File: src/rtl/control_sequencer_if.sv
// ============================================================================
// Module      : control_sequencer_if
// Description : Bundles the sequencer's handshake inputs, IR, datapath strobes
//               and status flags between the sequencer and the datapath.
// Revision    : 1.0 - initial release
// ============================================================================
`default_nettype none

interface control_sequencer_if #(
   parameter int IR_W = 32
) ();
   logic            run;
   logic            mem_ready;
   logic [IR_W-1:0] ir;

   logic PCout, PCin, IncPC, MARin, MDRin, MDRout, MD_read, Read, Write, IRin;
   logic Yin, Zlowin, Zlowout, Csignout, Gra, Grb, Grc, Rin, Rout, BAout, ADD;

   logic halted, instr_done, illegal, mem_err;

   modport master (
      input  run, mem_ready, ir,
      output PCout, PCin, IncPC, MARin, MDRin, MDRout, MD_read, Read, Write, IRin,
      output Yin, Zlowin, Zlowout, Csignout, Gra, Grb, Grc, Rin, Rout, BAout, ADD,
      output halted, instr_done, illegal, mem_err
   );

   modport slave (
      output run, mem_ready, ir,
      input  PCout, PCin, IncPC, MARin, MDRin, MDRout, MD_read, Read, Write, IRin,
      input  Yin, Zlowin, Zlowout, Csignout, Gra, Grb, Grc, Rin, Rout, BAout, ADD,
      input  halted, instr_done, illegal, mem_err
   );
endinterface

`default_nettype wire

File: src/rtl/control_sequencer.sv
// ============================================================================
// Module      : control_sequencer
// Description : Moore fetch/execute sequencer generating datapath strobes for
//               ld/ldi/st/add/addi/nop/halt with memory wait and timeout.
// Revision    : 1.0 - initial release
// ============================================================================
`default_nettype none

module control_sequencer #(
   parameter int IR_W     = 32,
   parameter int OPC_W    = 5,
   parameter int WAIT_MAX = 15
) (
   input  logic                 clock,
   input  logic                 clear,
   control_sequencer_if.master  bus
);

   typedef enum logic [3:0] {
      S_F0   = 4'd0,
      S_F1   = 4'd1,
      S_F2   = 4'd2,
      S_E0   = 4'd3,
      S_E1   = 4'd4,
      S_E2   = 4'd5,
      S_E3   = 4'd6,
      S_E4   = 4'd7,
      S_HALT = 4'd8
   } state_t;

   localparam logic [OPC_W-1:0] c_OP_LD   = OPC_W'(0);
   localparam logic [OPC_W-1:0] c_OP_LDI  = OPC_W'(1);
   localparam logic [OPC_W-1:0] c_OP_ST   = OPC_W'(2);
   localparam logic [OPC_W-1:0] c_OP_ADD  = OPC_W'(3);
   localparam logic [OPC_W-1:0] c_OP_ADDI = OPC_W'(12);
   localparam logic [OPC_W-1:0] c_OP_NOP  = OPC_W'(26);
   localparam logic [OPC_W-1:0] c_OP_HALT = OPC_W'(27);

   localparam int c_WAIT_CW = (WAIT_MAX < 2) ? 1 : $clog2(WAIT_MAX);
   localparam logic [c_WAIT_CW-1:0] c_WAIT_LAST = c_WAIT_CW'(WAIT_MAX - 1);

   // Bit positions inside the packed control vector, MSB first.
   localparam int c_PCOUT    = 20;
   localparam int c_PCIN     = 19;
   localparam int c_INCPC    = 18;
   localparam int c_MARIN    = 17;
   localparam int c_MDRIN    = 16;
   localparam int c_MDROUT   = 15;
   localparam int c_MDREAD   = 14;
   localparam int c_READ     = 13;
   localparam int c_WRITE    = 12;
   localparam int c_IRIN     = 11;
   localparam int c_YIN      = 10;
   localparam int c_ZLOWIN   = 9;
   localparam int c_ZLOWOUT  = 8;
   localparam int c_CSIGNOUT = 7;
   localparam int c_GRA      = 6;
   localparam int c_GRB      = 5;
   localparam int c_GRC      = 4;
   localparam int c_RIN      = 3;
   localparam int c_ROUT     = 2;
   localparam int c_BAOUT    = 1;
   localparam int c_ADD      = 0;

   state_t                 state_q, state_d;
   logic [OPC_W-1:0]       opc_q, opc_d;
   logic [c_WAIT_CW-1:0]   wait_q, wait_d;

   logic [20:0]            ctrl;
   logic                   halted, instr_done, illegal, mem_err;
   logic                   mem_state;
   logic [OPC_W-1:0]       w_opc;

   assign w_opc = bus.ir[IR_W-1 -: OPC_W];

   always_ff @(posedge clock) begin
      if (clear) begin
         state_q <= S_F0;
         opc_q   <= '0;
         wait_q  <= '0;
      end else begin
         state_q <= state_d;
         opc_q   <= opc_d;
         wait_q  <= wait_d;
      end
   end

   always_comb begin
      state_d    = state_q;
      opc_d      = opc_q;
      wait_d     = '0;
      ctrl       = '0;
      halted     = 1'b0;
      instr_done = 1'b0;
      illegal    = 1'b0;
      mem_err    = 1'b0;
      mem_state  = 1'b0;

      case (state_q)
         S_F0: begin
            ctrl[c_PCOUT]  = 1'b1;
            ctrl[c_MARIN]  = 1'b1;
            ctrl[c_INCPC]  = 1'b1;
            ctrl[c_ZLOWIN] = 1'b1;
            state_d        = S_F1;
         end
         S_F1: begin
            mem_state       = 1'b1;
            ctrl[c_ZLOWOUT] = 1'b1;
            ctrl[c_READ]    = 1'b1;
            ctrl[c_MDREAD]  = 1'b1;
            ctrl[c_MDRIN]   = 1'b1;
            // PC is loaded only on the completing cycle so it moves once.
            if (bus.mem_ready) begin
               ctrl[c_PCIN] = 1'b1;
               state_d      = S_F2;
            end
         end
         S_F2: begin
            ctrl[c_MDROUT] = 1'b1;
            ctrl[c_IRIN]   = 1'b1;
            state_d        = S_E0;
         end
         S_E0: begin
            opc_d = w_opc;
            case (w_opc)
               c_OP_LD, c_OP_LDI, c_OP_ST: begin
                  ctrl[c_GRB]   = 1'b1;
                  ctrl[c_BAOUT] = 1'b1;
                  ctrl[c_YIN]   = 1'b1;
                  state_d       = S_E1;
               end
               c_OP_ADD, c_OP_ADDI: begin
                  ctrl[c_GRB]  = 1'b1;
                  ctrl[c_ROUT] = 1'b1;
                  ctrl[c_YIN]  = 1'b1;
                  state_d      = S_E1;
               end
               c_OP_NOP: begin
                  instr_done = 1'b1;
                  state_d    = S_F0;
               end
               c_OP_HALT: begin
                  halted  = 1'b1;
                  state_d = S_HALT;
               end
               default: begin
                  illegal = 1'b1;
                  state_d = S_F0;
               end
            endcase
         end
         S_E1: begin
            ctrl[c_ADD]    = 1'b1;
            ctrl[c_ZLOWIN] = 1'b1;
            if (opc_q == c_OP_ADD) begin
               ctrl[c_GRC]  = 1'b1;
               ctrl[c_ROUT] = 1'b1;
            end else begin
               ctrl[c_CSIGNOUT] = 1'b1;
            end
            state_d = S_E2;
         end
         S_E2: begin
            ctrl[c_ZLOWOUT] = 1'b1;
            if (opc_q == c_OP_LD || opc_q == c_OP_ST) begin
               ctrl[c_MARIN] = 1'b1;
               state_d       = S_E3;
            end else begin
               ctrl[c_GRA] = 1'b1;
               ctrl[c_RIN] = 1'b1;
               instr_done  = 1'b1;
               state_d     = S_F0;
            end
         end
         S_E3: begin
            ctrl[c_MDRIN] = 1'b1;
            if (opc_q == c_OP_LD) begin
               mem_state      = 1'b1;
               ctrl[c_READ]   = 1'b1;
               ctrl[c_MDREAD] = 1'b1;
               if (bus.mem_ready) begin
                  state_d = S_E4;
               end
            end else begin
               ctrl[c_GRA]  = 1'b1;
               ctrl[c_ROUT] = 1'b1;
               state_d      = S_E4;
            end
         end
         S_E4: begin
            ctrl[c_MDROUT] = 1'b1;
            if (opc_q == c_OP_LD) begin
               ctrl[c_GRA] = 1'b1;
               ctrl[c_RIN] = 1'b1;
               instr_done  = 1'b1;
               state_d     = S_F0;
            end else begin
               mem_state     = 1'b1;
               ctrl[c_WRITE] = 1'b1;
               if (bus.mem_ready) begin
                  instr_done = 1'b1;
                  state_d    = S_F0;
               end
            end
         end
         S_HALT: begin
            halted = 1'b1;
            if (bus.run) begin
               state_d = S_F0;
            end
         end
         default: begin
            state_d = S_F0;
         end
      endcase

      // Waiting memory state: count, or abandon the access once the budget is spent.
      if (mem_state && !bus.mem_ready) begin
         if (wait_q == c_WAIT_LAST) begin
            mem_err = 1'b1;
            state_d = S_F0;
         end else begin
            wait_d = wait_q + 1'b1;
         end
      end
   end

   assign {bus.PCout, bus.PCin, bus.IncPC, bus.MARin, bus.MDRin, bus.MDRout,
           bus.MD_read, bus.Read, bus.Write, bus.IRin, bus.Yin, bus.Zlowin,
           bus.Zlowout, bus.Csignout, bus.Gra, bus.Grb, bus.Grc, bus.Rin,
           bus.Rout, bus.BAout, bus.ADD} = clear ? '0 : ctrl;

   assign {bus.halted, bus.instr_done, bus.illegal, bus.mem_err} =
          clear ? 4'b0000 : {halted, instr_done, illegal, mem_err};

endmodule

`default_nettype wire

File: src/flat_wrapper.sv
// flat-port wrapper written by rule: the top's interface ports become plain ports
module control_sequencer_flat 
#(
   parameter int IR_W     = 32,
   parameter int OPC_W    = 5,
   parameter int WAIT_MAX = 15
)
  (clock, clear, bus_run, bus_mem_ready, bus_ir, bus_PCout, bus_PCin, bus_IncPC, bus_MARin, bus_MDRin, bus_MDRout, bus_MD_read, bus_Read, bus_Write, bus_IRin, bus_Yin, bus_Zlowin, bus_Zlowout, bus_Csignout, bus_Gra, bus_Grb, bus_Grc, bus_Rin, bus_Rout, bus_BAout, bus_ADD, bus_halted, bus_instr_done, bus_illegal, bus_mem_err);
  control_sequencer_if #(.IR_W(IR_W)) bus_i ();
  input  logic clock;
  input  logic clear;
  input wire logic [$bits(bus_i.run)-1:0] bus_run;
  input wire logic [$bits(bus_i.mem_ready)-1:0] bus_mem_ready;
  input wire logic [$bits(bus_i.ir)-1:0] bus_ir;
  output wire logic [$bits(bus_i.PCout)-1:0] bus_PCout;
  output wire logic [$bits(bus_i.PCin)-1:0] bus_PCin;
  output wire logic [$bits(bus_i.IncPC)-1:0] bus_IncPC;
  output wire logic [$bits(bus_i.MARin)-1:0] bus_MARin;
  output wire logic [$bits(bus_i.MDRin)-1:0] bus_MDRin;
  output wire logic [$bits(bus_i.MDRout)-1:0] bus_MDRout;
  output wire logic [$bits(bus_i.MD_read)-1:0] bus_MD_read;
  output wire logic [$bits(bus_i.Read)-1:0] bus_Read;
  output wire logic [$bits(bus_i.Write)-1:0] bus_Write;
  output wire logic [$bits(bus_i.IRin)-1:0] bus_IRin;
  output wire logic [$bits(bus_i.Yin)-1:0] bus_Yin;
  output wire logic [$bits(bus_i.Zlowin)-1:0] bus_Zlowin;
  output wire logic [$bits(bus_i.Zlowout)-1:0] bus_Zlowout;
  output wire logic [$bits(bus_i.Csignout)-1:0] bus_Csignout;
  output wire logic [$bits(bus_i.Gra)-1:0] bus_Gra;
  output wire logic [$bits(bus_i.Grb)-1:0] bus_Grb;
  output wire logic [$bits(bus_i.Grc)-1:0] bus_Grc;
  output wire logic [$bits(bus_i.Rin)-1:0] bus_Rin;
  output wire logic [$bits(bus_i.Rout)-1:0] bus_Rout;
  output wire logic [$bits(bus_i.BAout)-1:0] bus_BAout;
  output wire logic [$bits(bus_i.ADD)-1:0] bus_ADD;
  output wire logic [$bits(bus_i.halted)-1:0] bus_halted;
  output wire logic [$bits(bus_i.instr_done)-1:0] bus_instr_done;
  output wire logic [$bits(bus_i.illegal)-1:0] bus_illegal;
  output wire logic [$bits(bus_i.mem_err)-1:0] bus_mem_err;
  assign bus_i.run = bus_run;
  assign bus_i.mem_ready = bus_mem_ready;
  assign bus_i.ir = bus_ir;
  assign bus_PCout = bus_i.PCout;
  assign bus_PCin = bus_i.PCin;
  assign bus_IncPC = bus_i.IncPC;
  assign bus_MARin = bus_i.MARin;
  assign bus_MDRin = bus_i.MDRin;
  assign bus_MDRout = bus_i.MDRout;
  assign bus_MD_read = bus_i.MD_read;
  assign bus_Read = bus_i.Read;
  assign bus_Write = bus_i.Write;
  assign bus_IRin = bus_i.IRin;
  assign bus_Yin = bus_i.Yin;
  assign bus_Zlowin = bus_i.Zlowin;
  assign bus_Zlowout = bus_i.Zlowout;
  assign bus_Csignout = bus_i.Csignout;
  assign bus_Gra = bus_i.Gra;
  assign bus_Grb = bus_i.Grb;
  assign bus_Grc = bus_i.Grc;
  assign bus_Rin = bus_i.Rin;
  assign bus_Rout = bus_i.Rout;
  assign bus_BAout = bus_i.BAout;
  assign bus_ADD = bus_i.ADD;
  assign bus_halted = bus_i.halted;
  assign bus_instr_done = bus_i.instr_done;
  assign bus_illegal = bus_i.illegal;
  assign bus_mem_err = bus_i.mem_err;
  control_sequencer #(.IR_W(IR_W), .OPC_W(OPC_W), .WAIT_MAX(WAIT_MAX)) u_core (.clock(clock), .clear(clear), .bus(bus_i));
endmodule
File: config.mk
export PLATFORM = ihp-sg13g2
export DESIGN_NAME = control_sequencer_flat
export DESIGN_NICKNAME = d
export VERILOG_FILES = /design/src/rtl/control_sequencer_if.sv /design/src/rtl/control_sequencer.sv /design/src/flat_wrapper.sv
export SDC_FILE = /design/constraint.sdc
export NUM_CORES = 1
export LEC_CHECK = 0
export ABC_AREA = 1
export BUFFER_PORTS_ARGS = -buffer_cell sg13g2_buf_2
export CAP_MARGIN = 20
export CORE_UTILIZATION = 47
export DETAILED_ROUTE_END_ITERATION = 8
export MAX_ROUTING_LAYER = Metal4
export PLACE_DENSITY = 0.81
export SETUP_SLACK_MARGIN = 0.2
export SKIP_LAST_GASP = 1
export SYNTH_ARGS = -nofsm -noshare
export SYNTH_HDL_FRONTEND = slang
export SYNTH_SLANG_ARGS = --single-unit
File: constraint.sdc
create_clock -name clock -period 1.3 [get_ports clock]
set_clock_uncertainty 0.05 [all_clocks]
set_input_delay 0 -clock clock [delete_from_list [all_inputs] [get_ports clock]]
set_output_delay 0 -clock clock [all_outputs]
set_load 0.01 [all_outputs]
---- Word-level counts from Yosys, hierarchy flattened ----
Index checks and enable logic that the tools add are counted.
storage, ports and cells
  register bits ........................... 13
  bits of input ports ..................... 36
  output and inout port bits .............. 25
  logic and storage cells ................. 89
operators by class
  add/sub/neg operators ................... 1
  equality and inequality tests ........... 17
  muxes and demuxes ....................... 52
  bitwise operators ....................... 1
  reductions and logical operators ........ 15
operators by type and width
  operator                                                         count
  4-bit 2-to-1 mux                                                 9
  4-bit case mux with 9 select lines                               1
  1-bit 2-to-1 mux                                                 30
  21-bit 2-to-1 mux                                                1
  5-bit by 2-bit == test with 1-bit output, second input constant  4
  4-bit by 3-bit == test with 1-bit output, second input constant  4
  1-bit case mux with 3 select lines                               4
  5-bit == test, second input constant                             2
  5-bit logical NOT                                                2
  2-bit OR reduction                                               5
  4-bit by 2-bit == test with 1-bit output, second input constant  2
  4-bit == test, second input constant                             2
  4-bit case mux with 2 select lines                               1
  7-bit OR reduction                                               1
  1-bit case mux with 2 select lines                               3
  3-bit OR reduction                                               2
  5-bit by 1-bit == test with 1-bit output, second input constant  1
  5-bit by 4-bit == test with 1-bit output, second input constant  1
  5-bit OR reduction                                               1
  4-bit by 1-bit adder with 4-bit output, second input constant    1
  4-bit by 1-bit == test with 1-bit output, second input constant  1
  4-bit logical NOT                                                1
  2-bit case mux with 2 select lines                               1
  3-bit 2-to-1 mux                                                 1
  5 further kinds                                                  5

---- Depth between registers and ports, before layout ----
Gate-level depths: netlist (run 1).
  word-level depth ........................ 6
  depth in mapped cells ................... 11
  gate-level depth less buffers ........... 11

---- Worst setup path before layout (run 1) ----
Ideal clock, no wire load.
  kind .................................... reg2reg
  start ................................... reg u_core.state_q[2]
  end ..................................... reg u_core.wait_q[0]
  setup time .............................. 122 ps
  arrival ................................. 841 ps
  data required time ...................... 1128 ps
  path slack .............................. 288 ps
  stages on the path, launching flop included .. 10
  buffers on the path ..................... 0
  clock period less this slack ............ 1012 ps
  path through ............................ dfrbpq_1 > inv_4 > nor2_2 > nand3_1 > nand2_1 > nand2_2 > nand2_2 > nand3_1 > nand2b_2 > nor2_1
between the ends
  word-level cells in the longest chain between the ends .. 5
  elaborated cells on any way between the ends .. 7
  those cells by class .................... 3 x eq/ne; 1 x mux; 1 x bitwise; 2 x reduce/logical
ends and longest elaborated chain
  what                                                                                                  RTL line                  RTL
  start, declared                                                                                       control_sequencer.sv:65   state_t state_q, state_d;
  start signal, assigned                                                                                control_sequencer.sv:82   state_q <= state_d;
  4-bit by 3-bit == test with 1-bit output or 4-bit by 1-bit == test with 1-bit output (tied branches)  control_sequencer.sv:99   case (state_q)
  1-bit case mux with 3 select lines *                                                                  control_sequencer.sv:99
  1-bit logical AND *                                                                                   control_sequencer.sv:219  if (mem_state && !bus.mem_ready) begin
  1-bit NOT (no source line) *                                                                          n/a
  3-bit OR reduction (no source line) *                                                                 n/a
  end signal, assigned                                                                                  control_sequencer.sv:84   wait_q <= wait_d;
  end, declared                                                                                         control_sequencer.sv:67   logic [c_WAIT_CW-1:0] wait_q, wait_d;
Mark *: on every way between the ends. The rest lies on a longest branch, timed or not.
A chain may end at the register's enable or synchronous reset.

---- Worst setup path in the final report (run 1) ----
  start ................................... reg u_core.state_q[3]
  end ..................................... reg u_core.wait_q[3]
The elaborated chain is that of the path after synthesis.

==> results of run 1 <==
repair_timing:
action                                 CTS  global route
setup buffers                           12            10
hold buffers                             7             0
pin swaps                                6            12
gates cloned                             0             0
setup endpoints to repair               19            28
endpoints found under the hold margin    6             0
gates resized for setup                 17            16
cell usage in the layout (no fill, tap or decap), types with 2 or more instances in the layout:
cell           count
nor2b_2            2
a21oi_2            2
nand2b_1           4
dfrbpq_2           6
dfrbpq_1           7
o21ai_1            6
nor2b_1            3
inv_4              2
buf_2             36
buf_1             25
nand2_1           24
dlygate4sd3_1      7
xnor2_1            2
nor4_1             3
inv_1             25
tiehi             13
nor2_2            15
a21oi_1            9
inv_2              4
nor3_1             3
nand2_2            5
nor2_1            15
nand3_1           14
power breakdown:
group          internal [mW]  switching, mW
Combinational         0.0948          0.125
Clock                 0.0489         0.0850
Sequential             0.559         0.0111
Total                  0.703          0.221
cell families after synthesis:
logic type / after synthesis / share of synthesized area
buffers and inverters: 35 / 0.1174
AO/OA/AOI/OAI: 19 / 0.09749
flip-flops: 13 / 0.3493
other: 1 / 0.003980
XOR/XNOR: 2 / 0.01592
AND/OR/NAND/NOR: 92 / 0.4159
final timing paths:
check | from | end | slack, ns | cells past startpoint
worst max-delay path | u_core.state_q[3] | u_core.wait_q[3] | 0.14 | 9
worst min-delay path | bus_mem_ready | u_core.state_q[0] | 0.09 | 4
worst max register to register | u_core.state_q[3] | u_core.wait_q[3] | 0.14 | 9
worst min register to register | u_core.opc_q[0] | u_core.opc_q[0] | 0.28 | 2
critical path, stage by stage (launching register included):
cell and delay (ns):
dfrbpq_2 0.22, nor2_2 0.08, buf_1 0.09, nand2_2 0.08, nand2_1 0.08, nand2_2 0.07, nand2_2 0.04, nand3_1 0.08
nand2b_2 0.17, nor2_1 0.07
cell type report:
type / count / area share
Inverter: 30 / 0.06916
Timing Repair Buffer: 66 / 0.2358
Clock inverter: 1 / 0.002075
Multi-Input combinational cell: 113 / 0.3997
Sequential cell: 13 / 0.2469
Clock buffer: 3 / 0.01037
Tie cell: 13 / 0.03596
state kept, by name, summed over array words and instances (netlist names):
signal and count:
u_core.wait_q 4, u_core.state_q 4, u_core.opc_q 5
metrics by stage:
step | util | std cells | setup WS [ns] | area (um^2) | hold WS, ns
final | 0.7006 | 239 | 0.1358 | 2624 | 0.08981
after global routing | 0.7006 | 239 | 0.01810 | 2624 | 0.07297
after CTS | 0.6647 | 229 | 0.1244 | 2489 | 0.06597
after detailed placement | 0.5877 | 206 | 0.1144 | 2201 | 0.1425
after global placement | 0.5877 | 206 | 0.1553 | 2201 | 0.1340
after floorplan | - | 174 | 0.2878 | 1911 | -0.006444
routing by layer:
metal | up-vias | global-route usage | wire length (um)
Metal4 | 0 | 0.002647 | 400
Metal3 | 61 | 0.08903 | 1886
Metal2 | 590 | 0.1953 | 2552
Metal1 | 655 | - | -
Metal5 | - | - | 0
==> summary.txt, run 1 <==
vias in the first global route -> 1,185
nets -> 276
vias per cell -> 5.464
Avg WL per Cell -> 20.25 um
post-synthesis cell count -> 162
synthesized area -> 1823 um^2
slew margin rel. -> 0.8382
Max Clk Rate -> 858.9 MHz
# Taps -> 0
gr usage total -> 0.09497
Leak -> 88.45 nW
largest net degree at the start of global routing -> 9
Setup TNS -> 0 ns
Final Hold Viols -> 0
synthesized area per cell -> 11.26 um^2
Fill cells -> 179
Final ANT Viol Nets -> 0
Final Cycle Share -> 0.8956
Die ar. -> 9464 um^2
drt drc -> 0
Clock Latency Late Sink -> 0.18 ns
Yosys reg bits -> 13
Routed WL -> 4839 um
PnR Total Power -> 0.9237 mW
YS warnings -> 1
ANT cells -> 0
sequential element share of the synthesized area -> 0.3493
number of max-cap violations -> 0
post-layout min period -> 1.164 ns
maximum clock insertion buffer count -> 2
Setup crit end kind -> flip-flop
final number of max-transition violations -> 0
synth unique cells -> 24
post-synth top area cell -> dfrbpq_1
Layout area overhead -> 43.88%
total core area -> 3745 um^2
first-pass GRT wire length -> 6984 um
Startpoint Class -> flip-flop
# setup viols final -> 0
Sink Count -> 13
most common cell in the netlist -> nor2_1
DPL Wire Length -> 3284 um
Ports -> 61
max-fanout violation count -> 0
Rows -> 16
RSZ-0062 raised after global routing -> true
worst vdd ir -> 0.004089 V
port buffer count -> 33
Max H-tree Level -> 1
initial DRC count -> 112
Vias -> 1,306
Worst Max-Slew Pin Slew -> 0.4056 ns
Die X -> 97.29 um
clock slew at reported path FFs -> 0.08 ns
Multi-input gate area -> 1049 um^2
Synth top area share -> 0.3493
root buffer cell -> buf_2
register area -> 647.7 um^2
synth cell count leaders -> nor2_1, inv_1, nand2_1
share of cells above drive strength 1 -> 0.3138
Pre-antenna DRT Iters -> 4
synth top area cells -> dfrbpq_1, nor2_1, nand2_1
status -> finished, final reports clean
antenna violations before repair -> 0
critical path fanouts, max -> 4
chip height -> 97.29 um
Main synth FF type -> dfrbpq_1
total congestion overflow -> 0
global placement routability congestion -> 0.5997
Initial Utilization -> 0.4869
pwr dens -> 352.1 nW/um^2
Worst Hold Class -> input pin to flip-flop
arrival time worst endpoint -> 1.17 ns
Setup CP Type -> flip-flop to flip-flop
CTS tree -> built
CTS Buf Count -> 3
Critical Path RT -> 1.31 ns
(Power assumes the default switching activity.)
==> run 2, diff against run 1 <==
BUFFER_PORTS_ARGS = -buffer_cell sg13g2_buf_4   (was -buffer_cell sg13g2_buf_2)
==> run 2 against run 1 <==
  * Register-to-register slack barely moved
  * Worst setup slack worse by 0.012 ns
  * Wire length increased by 4.0%
  * Utilization up 8.3 points
  * Fmax is 1.0% lower
  * Critical endpoint is now u_core.state_q[1]
  * Largest power group unchanged
==> summary.txt, run 2 (synthesis gave the netlist of run 1 again) <==
status -> finished, final reports clean
vias per cell -> 5.471
hold path start -> bus_mem_ready
post-layout min period -> 1.176 ns
Initial Utilization -> 0.4869
DR WL Metal4 -> 366 um
Setup TNS -> 0 ns
Multi-input gate area -> 1098 um^2
Max H-tree Level -> 1
largest registers -> u_core.opc_q (5), u_core.state_q (4), u_core.wait_q (4)
largest net degree at the start of global routing -> 9
Startpoint Class -> flip-flop
nets -> 281
PnR Total Power -> 0.9674 mW
Ports -> 61
Clock Latency Late Sink -> 0.17 ns
number of flip-flops in the largest register -> 5
DPL Wire Length -> 3277 um
share of cells above drive strength 1 -> 0.4098
antenna violations before repair -> 0
slew margin rel. -> 0.8649
Max Clk Rate -> 850.3 MHz
port buffer count -> 33
Sink Count -> 13
RSZ-0062 raised after global routing -> true
reg2reg start -> u_core.state_q[2]
drt drc -> 0
Vias -> 1,335
critical path fanouts, max -> 3
Avg WL per Cell -> 20.63 um
Util after Layout -> 0.7834
chip height -> 97.29 um
Worst Hold Class -> input pin to flip-flop
Routed WL -> 5033 um
pwr dens -> 329.7 nW/um^2
Die X -> 97.29 um
vias in the first global route -> 1,235
Layout area overhead -> 60.90%
worst vdd ir -> 0.004241 V
ANT cells -> 0
Fill cells -> 152
first-pass GRT wire length -> 7084 um
CTS Buf Count -> 3
maximum clock insertion buffer count -> 2
global placement routability congestion -> 0.5844
total core area -> 3745 um^2
Final ANT Viol Nets -> 0
most frequent cells in the layout -> buf_4, buf_1, inv_1
initial DRC count -> 131
Final Hold Viols -> 0
WHS -> 0.09861 ns
Pre-antenna DRT Iters -> 4
# setup viols final -> 0
clock slew at reported path FFs -> 0.08 ns
arrival time worst endpoint -> 1.18 ns
Setup CP Type -> flip-flop to flip-flop
commonest non-fill, non-tap cell in the layout -> buf_4
final cell count without fillers -> 244
Leak -> 80.04 nW
Largest Register -> u_core.opc_q
Metal3 wire len -> 1968 um
Metal2 wire length -> 2698 um
Critical Path RT -> 1.31 ns
register area -> 651.4 um^2
root buffer cell -> buf_2
placed insts -> 205
Worst Max-Slew Pin Slew -> 0.3388 ns
number of max-cap violations -> 0
max-fanout violation count -> 0
Final Cycle Share -> 0.9046
top sig layer -> Metal4
total congestion overflow -> 0
Rows -> 16
final number of max-transition violations -> 0
CTS tree -> built
crit path from -> u_core.state_q[2]
Die ar. -> 9464 um^2
# Taps -> 0
gr usage total -> 0.09244
Setup crit end kind -> flip-flop
run 2: stage by stage:
stage	setup WS [ns]	area, um^2
2_1_floorplan	0.2878	1911
3_5_place_dp	0.1225	2373
3_3_place_gp	0.1441	2373
5_1_grt	0.05030	2934
6_report	0.1240	2934
4_1_cts	0.1646	2747
run 2: final cells by class:
| class | count | area share |
|---|---|---|
| Clock buffer | 3 | 0.009276 |
| Clock inverter | 1 | 0.001855 |
| Timing Repair Buffer | 71 | 0.2956 |
| Multi-Input combinational cell | 113 | 0.3741 |
| Inverter | 30 | 0.06494 |
| Tie cell | 13 | 0.03216 |
| Sequential cell | 13 | 0.2220 |
run 2: path summary, 6_finish.rpt:
check	depth (start not counted)	slack, ns	to
hold / removal	4	0.1	u_core.state_q[0]
setup reg to reg	10	0.12	u_core.state_q[1]
hold reg to reg	2	0.28	u_core.opc_q[0]
setup / recovery	10	0.12	u_core.state_q[1]
run 2: layer usage:
layer,GRT usage,vias to the layer above
Metal1,-,667
Metal2,0.1784,607
Metal3,0.09215,61
Metal4,0.006882,0
Metal5,-,-
run 2: worst max-delay path, cell delays in order, from the launching register on:
cell	delay, ns
dfrbpq_2	0.23
inv_4	0.03
nor2_2	0.08
inv_2	0.04
nor2_2	0.10
nand3_1	0.21
nand2_1	0.09
nor2_2	0.06
nor2_1	0.07
nor2b_1	0.05
nor2b_1	0.05
run 2: timing repair:
action | in CTS | in global routing
gates resized for setup | 28 | 30
hold buffers | 7 | 0
pin swaps | 9 | 10
setup buffers | 18 | 10
hold endpoints to repair | 6 | 0
endpoints found under the setup margin | 25 | 31
run 2: power breakdown:
part | internal (mW) | total (mW) | switching [mW]
combinational | 0.127 | 0.268 | 0.140
sequential | 0.560 | 0.571 | 0.0114
clock | 0.0488 | 0.128 | 0.0794
